==> config.mk <==
export PLATFORM = ihp-sg13g2
export DESIGN_NAME = dds_sweep_ctrl
export DESIGN_NICKNAME = d
export VERILOG_FILES = /design/src/rtl/dds_sweep_ctrl.sv
export SDC_FILE = /design/constraint.sdc
export NUM_CORES = 1
export LEC_CHECK = 0
export BUFFER_PORTS_ARGS = -buffer_cell sg13g2_buf_2
export CAP_MARGIN = 20
export CORE_MARGIN = 20
export CORE_UTILIZATION = 40
export DETAILED_ROUTE_END_ITERATION = 8
export GPL_TIMING_DRIVEN = 0
export SYNTH_ARGS = -nofsm -noshare
export SYNTH_HDL_FRONTEND = slang
export SYNTH_SLANG_ARGS = --single-unit
==> constraint.sdc <==
create_clock -name clk_100kHz -period 2.1 [get_ports clk_100kHz]
set_input_delay 0.315 -clock clk_100kHz [delete_from_list [all_inputs] [get_ports clk_100kHz]]
set_output_delay 0.315 -clock clk_100kHz [all_outputs]
set_load 0.05 [all_outputs]
==> src/rtl/dds_sweep_ctrl.sv <==
// dds_sweep_ctrl: steps the DDS freq_ctrl word from f_start to f_stop in f_step increments,
// holding each word dwell+1 clocks, as a single up-sweep or a continuous triangle.
module dds_sweep_ctrl #(
    parameter int FW = 8,
    parameter int DW = 16
) (
    input  logic          clk_100kHz,
    input  logic          rst_,
    input  logic          start,
    input  logic          abort,
    input  logic          mode,
    input  logic [FW-1:0] f_start,
    input  logic [FW-1:0] f_stop,
    input  logic [FW-1:0] f_step,
    input  logic [DW-1:0] dwell,
    output logic [FW-1:0] freq_ctrl,
    output logic          busy,
    output logic          sweep_dn,
    output logic          done,
    output logic          cfg_err
);
    typedef enum logic [1:0] {IDLE, RUN_UP, RUN_DN} state_t;
    state_t        state, state_n;
    logic [FW-1:0] freq_n, start_r, stop_r, step_r, up_w, dn_w;
    logic [DW-1:0] cnt, cnt_n, dwell_r;
    logic          mode_r, done_n, cfg_err_n, load;
    logic [FW:0]   up_sum, dn_diff;
    // One bit wider than the word so the step can neither wrap past 2^FW nor below 0
    always_comb begin
        up_sum  = {1'b0, freq_ctrl} + {1'b0, step_r};
        dn_diff = {1'b0, freq_ctrl} - {1'b0, step_r};
        up_w    = (up_sum > {1'b0, stop_r}) ? stop_r : up_sum[FW-1:0];
        dn_w    = (dn_diff[FW] || dn_diff[FW-1:0] < start_r) ? start_r : dn_diff[FW-1:0];
    end
    always_comb begin
        state_n   = state;
        freq_n    = freq_ctrl;
        cnt_n     = cnt;
        done_n    = 1'b0;
        cfg_err_n = 1'b0;
        load      = 1'b0;
        if (abort) begin
            state_n = IDLE;
            freq_n  = '0;
        end else if (state == IDLE) begin
            if (start && (f_step == '0 || f_start > f_stop))
                cfg_err_n = 1'b1;
            else if (start) begin
                load    = 1'b1;
                freq_n  = f_start;
                cnt_n   = dwell;
                state_n = RUN_UP;
            end
        end else if (cnt != '0)
            cnt_n = cnt - 1'b1;
        else begin
            cnt_n = dwell_r;
            // A direction turn applies the opposite leg's rule in the same cycle
            if (state == RUN_UP) begin
                if (freq_ctrl != stop_r)
                    freq_n = up_w;
                else if (!mode_r) begin
                    state_n = IDLE;
                    done_n  = 1'b1;
                end else begin
                    state_n = RUN_DN;
                    freq_n  = dn_w;
                end
            end else if (freq_ctrl != start_r)
                freq_n = dn_w;
            else begin
                state_n = RUN_UP;
                freq_n  = up_w;
            end
        end
    end
    always_ff @(posedge clk_100kHz or negedge rst_) begin
        if (!rst_) begin
            state     <= IDLE;
            freq_ctrl <= '0;
            cnt       <= '0;
            busy      <= 1'b0;
            sweep_dn  <= 1'b0;
            done      <= 1'b0;
            cfg_err   <= 1'b0;
            mode_r    <= 1'b0;
            start_r   <= '0;
            stop_r    <= '0;
            step_r    <= '0;
            dwell_r   <= '0;
        end else begin
            state     <= state_n;
            freq_ctrl <= freq_n;
            cnt       <= cnt_n;
            busy      <= state_n != IDLE;
            sweep_dn  <= state_n == RUN_DN;
            done      <= done_n;
            cfg_err   <= cfg_err_n;
            if (load) begin
                mode_r  <= mode;
                start_r <= f_start;
                stop_r  <= f_stop;
                step_r  <= f_step;
                dwell_r <= dwell;
            end
        end
    end
endmodule
Word level (Yosys, flattened, before mapping)
Cells that the tools add are included.
Widths: inputs -> output; s select.
- register bits after elaboration: 71
- input port bits: 45
- output and inout port bits: 12
- logic and storage cells: 75
- add/sub/neg operators: 3
- order comparisons: 3
- equality and inequality tests: 10
- multiplexer cells: 37
- bitwise logic cells: 1
- reduce and logical (&&, ||, !) cells: 9
- operators with widths (operator ; count):
    $mux 8 ; 11
    $mux 16 ; 4
    $mux 2 ; 9
    $ne 8x8->1 ; 2
    $reduce_bool 16->1 ; 1
    $sub 16x1->16 const B ; 1
    $mux 1 ; 13
    $add 8x8->9 ; 1
    $gt 9x8->1 ; 1
    $ne 3x3->1 const B ; 3
    $sub 8x8->9 ; 1
    $gt 8x8->1 ; 1
    $logic_not 8->1 ; 1
    $lt 8x8->1 ; 1
    $ne 5x4->1 const B ; 1
    $ne 2x2->1 const B ; 2
    $reduce_and 4->1 ; 1
    $reduce_and 3->1 ; 1
    $eq 2x1->1 const B ; 1
    $eq 2x2->1 const B ; 1
    $logic_not 2->1 ; 1
    $logic_or 1x1->1 ; 2
    $reduce_bool 2->1 ; 1
    $logic_and 1x1->1 ; 1
    $not 1->1 ; 1

Longest topological paths before layout
Gate-level depths: netlist of run 1.
- depth in word-level cells: 10
- gate-level depth with buffers: 15
- depth with buffers taken out: 12

Worst setup path before layout of run 1
OpenSTA, ideal clock, no wires.
- path kind: register to register
- start: register freq_ctrl[2]
- end: register freq_ctrl[3]
- library setup time: 119 ps
- arrival time: 2073 ps
- required time: 1981 ps
- slack: -92 ps
- stages on the path, launching flop included: 14
- buffers on the path: 2
- clock period less this slack: 2192 ps
- path through: dfrbpq_1 buf_8 buf_2 a221oi_1 nor4_1 nor4_1 or4_1 o21ai_1 a221oi_1 nor4_1 mux2_1 a221oi_1 o21ai_1 a21o_1
- longest elaborated chain between the ends: 10
- elaborated cells between the ends (all ways): 18
- those cells by class: 2 x add/sub; 2 x order compare; 3 x eq/ne; 9 x mux; 2 x reduce/logical
- RTL lines (item ; RTL line ; source):
    start: declaration ; 16 ; output logic [FW-1:0] freq_ctrl,
    start signal: assignment ; 93 ; freq_ctrl <= freq_n;
    $sub 8x8->9 ; 31 ; dn_diff = {1'b0, freq_ctrl} - {1'b0, step_r};
    $lt 8x8->1 ; 33 ; dn_w = (dn_diff[FW] || dn_diff[FW-1:0] < start_r) ? start_r : dn_diff[FW-1:0];
    $logic_or 1x1->1 ; 33 ;
    $mux 8 ; 33 ;
    $mux 8 ; 62 ; else if (!mode_r) begin
    $mux 8 ; 60 ; if (freq_ctrl != stop_r)
    $mux 8 ; 59 ; if (state == RUN_UP) begin
    $mux 8 ; 54 ; end else if (cnt != '0)
    $mux 8 ; 45 ; end else if (state == IDLE) begin
    $mux 8 ; 42 ; if (abort) begin
Several ways; a longest one is shown, not always the timed one. The select of a mux whose other input is x is not followed.
A chain may end at the register's enable or synchronous reset.

Final worst setup path of run 1
- start: register step_r[0]
- end: register freq_ctrl[2]
- longest elaborated chain between the ends: 10
- elaborated cells between the ends (all ways): 14
- those cells by class: 2 x add/sub; 2 x order compare; 9 x mux; 1 x reduce/logical
- RTL lines (item ; RTL line ; source):
    start: declaration ; 24 ; logic [FW-1:0] freq_n, start_r, stop_r, step_r, up_w, dn_w;
    start signal: assignment ; 103 ; step_r <= f_step;
    $sub 8x8->9 ; 31 ;
    $lt 8x8->1 ; 33 ;
    $logic_or 1x1->1 ; 33 ;
    $mux 8 ; 33 ;
    $mux 8 ; 62 ;
    $mux 8 ; 60 ;
    $mux 8 (*) ; 59 ;
    $mux 8 (*) ; 54 ;
    $mux 8 (*) ; 45 ;
    $mux 8 (*) ; 42 ;
Every way passes the cells marked *; elsewhere a longest branch is shown, timed or not. The select of a mux whose other input is x is not followed.

==> results of run 1 <==
path summary, 6_finish.rpt:
path | from | endpoint | cells after the start
max | step_r[0]$_DFFE_PN0P_ | freq_ctrl[2]$_DFFE_PN0P_ | 18
min | start | cfg_err$_DFF_PN0_ | 3
max reg2reg | step_r[0]$_DFFE_PN0P_ | freq_ctrl[2]$_DFFE_PN0P_ | 18
min reg2reg | cnt[12]$_DFFE_PN0P_ | cnt[12]$_DFFE_PN0P_ | 2
max in group asynchronous | rst_ | freq_ctrl[4]$_DFFE_PN0P_ | 3
min in group asynchronous | rst_ | sweep_dn$_DFF_PN0_ | 2
worst max-delay path: cells and delay by family, from the launching register on:
kind            cells  cell delay (ps)
compound gates      4              690
xor+xnor            1              220
buf+inv             7              630
flops               1              200
simple gates        6              650
registers in the layout, indices dropped and copies added, names as in the netlist:
| signal | cells |
|---|---|
| busy | 1 |
| cfg_err | 1 |
| cnt | 16 |
| done | 1 |
| dwell_r | 16 |
| freq_ctrl | 8 |
| mode_r | 1 |
| start_r | 8 |
| state | 2 |
| step_r | 8 |
| stop_r | 8 |
| sweep_dn | 1 |
routing by layer:
metal | track usage (%) | vias up | wire, um
Metal3 | 12.6 | 296 | 9830
Metal1 | - | 2753 | -
Metal4 | 0.795 | 16 | 1940
Metal5 | 0 | - | 132
Metal2 | 23.3 | 2557 | 12700
power groups by stage:
stage,clock [mW],combinational [mW],sequential [mW]
final,1.70,2.27,2.46
after global routing,1.78,2.44,2.48
after CTS,1.72,2.03,2.45
after detailed placement,0,1.66,2.45
after global placement,0,1.57,2.44
after floorplan,0,1.24,2.43
stage by stage:
step | TNS [ps] | hold slack, ps | total power [mW] | cells | util (%)
after floorplan | 0 | 270 | 3.66 | 639 | -
after global placement | -3420 | 280 | 4.01 | 695 | 43.7
after detailed placement | -8290 | 284 | 4.11 | 738 | 45.1
after CTS | -1110 | 197 | 6.20 | 840 | 52.4
after global routing | -4100 | 149 | 6.70 | 870 | 54.0
final | -3080 | 196 | 6.43 | 870 | 54.0
repair_timing:
item                       CTS  global route
pin swaps                   36            40
setup endpoints to repair   15            20
hold endpoints to repair     0             0
resized for setup           53            27
setup buffers               76            36
layout make-up:
cell class / count / share of cell area, %
Timing Repair Buffer: 202 / 15.3
Sequential cell: 71 / 29.0
Clock buffer: 23 / 6.57
Clock inverter: 9 / 0.406
Multi-Input combinational cell: 480 / 42.7
Buffer: 43 / 4.21
Inverter: 42 / 1.90
cell usage after synthesis, types with 2 or more instances:
| master | n | area [sq um] |
|---|---|---|
| nor2_1 | 53 | 385 |
| and2_1 | 14 | 127 |
| a21o_1 | 13 | 165 |
| or4_1 | 2 | 29.0 |
| buf_4 | 5 | 72.6 |
| dfrbpq_1 | 71 | 3480 |
| mux2_1 | 37 | 671 |
| buf_8 | 8 | 189 |
| a21oi_1 | 39 | 354 |
| a22oi_1 | 21 | 228 |
| and4_1 | 3 | 43.5 |
| and3_1 | 5 | 63.5 |
| nor4_1 | 14 | 152 |
| nor4_2 | 3 | 65.3 |
| nor2b_1 | 15 | 136 |
| nor2b_2 | 2 | 25.4 |
| buf_2 | 5 | 45.4 |
| nand4_1 | 5 | 54.4 |
| buf_1 | 28 | 203 |
| or2_1 | 6 | 54.4 |
| a221oi_1 | 15 | 218 |
| nor3_1 | 29 | 263 |
| nand2b_1 | 29 | 263 |
| o21ai_1 | 78 | 708 |
| nand2_1 | 36 | 261 |
| xor2_1 | 10 | 145 |
| nand3_1 | 24 | 218 |
| mux2_2 | 2 | 39.9 |
| nand3b_1 | 5 | 63.5 |
| inv_1 | 42 | 229 |
| xnor2_1 | 16 | 232 |
logic make-up (layout without fill, tap and decap cells):
| family | Yosys count | in the layout | synth area share (%) |
|---|---|---|---|
| AO/OA/AOI/OAI | 167 | 167 | 18.3 |
| XOR/XNOR | 26 | 26 | 4.09 |
| buffers and inverters | 88 | 319 | 8.00 |
| flip-flops | 71 | 71 | 37.7 |
| multiplexers | 39 | 39 | 7.70 |
| AND/OR/NAND/NOR | 248 | 248 | 24.3 |
==> flow_summary.ini, run 1 <==
[power]
power.density_cell_area_mw_per_mm2 = 533
share_clk_of_total_power_pct = 26.5
max_rail_drop_vdd_uv = 6490
power.sequential.fraction_pct = 38.2
power.share.combinational_pct = 35.3
power_switching_mw = 1.81
total_leakage_power_nw = 731
swShare_pct = 28.1
internal_power_mw = 4.62

[layout]
finish.instance_area_sq_mm = 0.0121
layout_overhead_on_the_synthesized_area_pct = 30.6
multi_input_logic_area_sq_mm = 0.00515
final_layout_size_suffix_gt1_share_pct = 19.2
layout.area.seq_sq_mm = 0.00350
mostFrequentLayoutCell = buf_1
final.fill_count = 1256
layout.nets = 902
n_antenna_cell = 0
final_cell_mix = buf_1, o21ai_1, buf_2, dfrbpq_1, inv_1

[sta]
slew_violations = 0
final.min_clock_period_ps = 2590
setup_viol = 8
min_period_over_period_pct = 123
finalHoldViolations = 0
finalClockSkew_ps = 17.8
setup_repair_after_global_routing_missed_its_margin = yes
worst_slew_pin_slew_ps = 507
setup_ws_ps = -491
number_of_max_fanout_violations_in_the_final_report = 1
max_freq_mhz = 386
maxSlewHeadroom_pct = 79.8

[setup_path]
critPathMaxFanout = 6
endpoint_kind = flip-flop
worst-endpoint-arrival_ps = 2700
crit_top_cell = a221oi_1
crit_chain = buf_2, nand3_1, buf_2, a221oi_1, xnor2_1, inv_1, a221oi_1, or2_1, a221oi_1, buf_2, nor4_2, nand3b_1, nand3_1, buf_8, buf_16, buf_1, nor4_2, a221oi_1
crit_required_ps = 2210
worstSetupStartpointType = flip-flop
regToRegSetupSlack_ps = -490
critPathSlowestCell = a221oi_1
critPathKind = flip-flop to flip-flop
worst_stage_delay_on_the_critical_path_ps = 220

[logic_synthesis]
synth_warnings = 1
avgSynthCellArea_sq_um = 14.5
mappedNetlistArea_sq_mm = 0.00924
synthesized_netlist_net_count = 684
synth.distinct_cells = 35
yosys_register_bits = 71
dominantRegCellSynth = dfrbpq_1
synth.yosys.seq_area_share_pct = 37.7
syn-instance-count = 639

[clocking]
cts_tree = done
cts.clk_slew.worst_paths_ps = 30
clk_latency_ps = 310
clockRootBuffer = buf_8
clock_tree.htree_level_count = 4
cts_hold_buffers_added = 0
cts_made_buffers = 17
clock_sink_count = 71
ctsLongestPathBuffers = 2

[placed_design]
place.port_buffers = 56
globalplace.congestion = 0.502
dpl_cell_area_sq_mm = 0.0101
detailedPlace.worstSlack_ps = -706
dp_hpwl_um = 18000

[floorplanning]
total_die_area_sq_mm = 0.0368
num_tap_cells = 0
die_x_um = 192
ios = 57
floorplan.rows = 39
initial_core_util_pct = 41.3
core-area_sq_mm = 0.0224
fp.dieH_um = 192

[route]
routed-via-count = 5622
via_per_inst = 6.46
detailedRoute.firstPassIterationCount = 4
routed_wirelength_um = 24600
drt-initial-drc-count = 341
drcViolationCount = 0
wire_per_inst_um = 28.3
detail-route-antenna-nets = 0

[global_route]
grt-ovfl-total = 0
grt_antenna_before_repair = 0
grt_pass1_vias = 5270
grt_pass1_wl_um = 36300
grt_util_all_layers_pct = 8.83
grt_max_degree = 17

[worst_hold_path]
worstHoldPathType = primary input to flip-flop

[flow_run]
cap_violations = 0

[outcome]
run_status = complete, but fails checks
failed_checks = max-fanout violations, negative setup slack
Power figures use the tool's default switching activity.
==> inputs of run 2 (changes only) <==
Settings changed: SKIP_LAST_GASP from default to 1.
==> flow_summary.ini, run 2 (synthesis gave the netlist of run 1 again) <==
[floorplanning]
initial_core_util_pct = 41.3
ios = 57
total_die_area_sq_mm = 0.0368
num_tap_cells = 0
die_x_um = 192
fp.dieH_um = 192
core-area_sq_mm = 0.0224
floorplan.rows = 39

[global_route]
grt_pass1_vias = 5270
grt_max_degree = 17
grt_util_all_layers_pct = 8.83
grt_antenna_before_repair = 0
grt-ovfl-total = 0
grt_pass1_wl_um = 36300

[power]
share_clk_of_total_power_pct = 26.5
power_switching_mw = 1.81
max_rail_drop_vdd_uv = 6470
swShare_pct = 28.1
power.share.combinational_pct = 35.3
power.sequential.fraction_pct = 38.3
power.density_cell_area_mw_per_mm2 = 533
total_leakage_power_nw = 731
internal_power_mw = 4.62

[clocking]
clock_sink_count = 71
ctsLongestPathBuffers = 2
clk_latency_ps = 310
clockRootBuffer = buf_8
cts_made_buffers = 17
cts_tree = done
clock_tree.htree_level_count = 4
cts.clk_slew.worst_paths_ps = 30

[sta]
worst_slew_pin_slew_ps = 491
setup_viol = 8
slew_violations = 0
setup_ws_ps = -461
finalClockSkew_ps = 16.6
setup_repair_after_global_routing_missed_its_margin = yes
max_freq_mhz = 391
finalHoldViolations = 0
number_of_max_fanout_violations_in_the_final_report = 1
finalHoldWorstSlack_ps = 197
maxSlewHeadroom_pct = 80.4
min_period_over_period_pct = 122
final.min_clock_period_ps = 2560

[route]
drt-initial-drc-count = 351
drcViolationCount = 0
routed-via-count = 5611
detailedRoute.firstPassIterationCount = 4
wire_per_inst_um = 28.2
routed_wirelength_um = 24600
detail-route-antenna-nets = 0
via_per_inst = 6.45

[layout]
n_antenna_cell = 0
multi_input_logic_area_sq_mm = 0.00514
final_cell_mix = buf_1, o21ai_1, buf_2, dfrbpq_1, inv_1
fin_util_pct = 53.9
layout_overhead_on_the_synthesized_area_pct = 30.5
layout.area.seq_sq_mm = 0.00350
largest_registers = cnt: 16 flops, dwell_r: 16 flops
final.fill_count = 1256
final_layout_size_suffix_gt1_share_pct = 18.9
layout.nets = 902
mostFrequentLayoutCell = buf_1

[outcome]
run_status = complete, but fails checks
failed_checks = max-fanout violations, negative setup slack

[placed_design]
dp_hpwl_um = 18000
globalplace.congestion = 0.502
place.port_buffers = 56

[worst_hold_path]
hold_path_depth = 3
worstHoldPathType = primary input to flip-flop

[setup_path]
crit_required_ps = 2220
critPathKind = flip-flop to flip-flop
worst_r2r_path_depth = 18
worstSetupStartpointType = flip-flop
critPathMaxFanout = 6
worst-endpoint-arrival_ps = 2680
endpoint_kind = flip-flop

[flow_run]
cap_violations = 0
run 2: what timing repair did:
action,4_1_cts,5_1_grt
gates cloned,0,0
hold buffers,0,0
setup endpoints to repair,15,20
resized for setup,53,24
setup buffers,76,36
pin swaps,36,37
run 2: final timing paths:
check,from,endpoint,slack (ps)
worst max-delay path,step_r[0]$_DFFE_PN0P_,freq_ctrl[2]$_DFFE_PN0P_,-460
worst min-delay path,start,cfg_err$_DFF_PN0_,200
worst max register to register,step_r[0]$_DFFE_PN0P_,freq_ctrl[2]$_DFFE_PN0P_,-460
worst min register to register,cnt[12]$_DFFE_PN0P_,cnt[12]$_DFFE_PN0P_,300
max in group asynchronous,rst_,start_r[3]$_DFFE_PN0P_,1320
min in group asynchronous,rst_,dwell_r[6]$_DFFE_PN0P_,390
run 2: worst max-delay path: stages, from the launching register on:
cell	delay (ps)
dfrbpq_2	200
buf_2	80
nand3_1	100
buf_2	110
a221oi_1	220
xnor2_1	210
inv_1	80
a221oi_1	200
or2_1	140
a221oi_1	90
buf_2	120
nor4_2	170
nand3b_1	110
nand3_1	90
buf_8	90
buf_16	70
buf_1	70
nor4_2	40
a221oi_1	170
run 2: cell type report:
cell class	instances	area share, %
plain buffers	43	4.20
clock buffers	23	6.58
clock inverters	9	0.406
inverters	42	1.90
multi-input cells	480	42.6
flip-flops and latches	71	29.0
repair buffers	202	15.3
run 2: layer usage:
layer	track usage (%)	vias to the layer above	wire [um]
Metal4	0.795	10	1930
Metal3	12.6	285	9780
Metal5	0	-	99
Metal1	-	2747	-
Metal2	23.3	2569	12700
run 2: power by group through the flow:
stage | combinational [mW] | sequential (mW) | clock, mW
finish | 2.27 | 2.46 | 1.70
global route | 2.44 | 2.48 | 1.78
CTS | 2.03 | 2.45 | 1.72
detailed placement | 1.66 | 2.45 | 0
global placement | 1.57 | 2.44 | 0
floorplan | 1.24 | 2.43 | 0
run 2: stage by stage:
stage	instances	power, mW	worst slack, ps	setup TNS (ps)	cell area (sq um)
after floorplan	639	3.66	22.5	0	9260
after detailed placement	738	4.11	-706	-8290	10100
final	870	6.43	-461	-2930	12100
after global placement	695	4.01	-481	-3420	9770
after global routing	870	6.70	-575	-4140	12100
after CTS	840	6.20	-225	-1110	11700
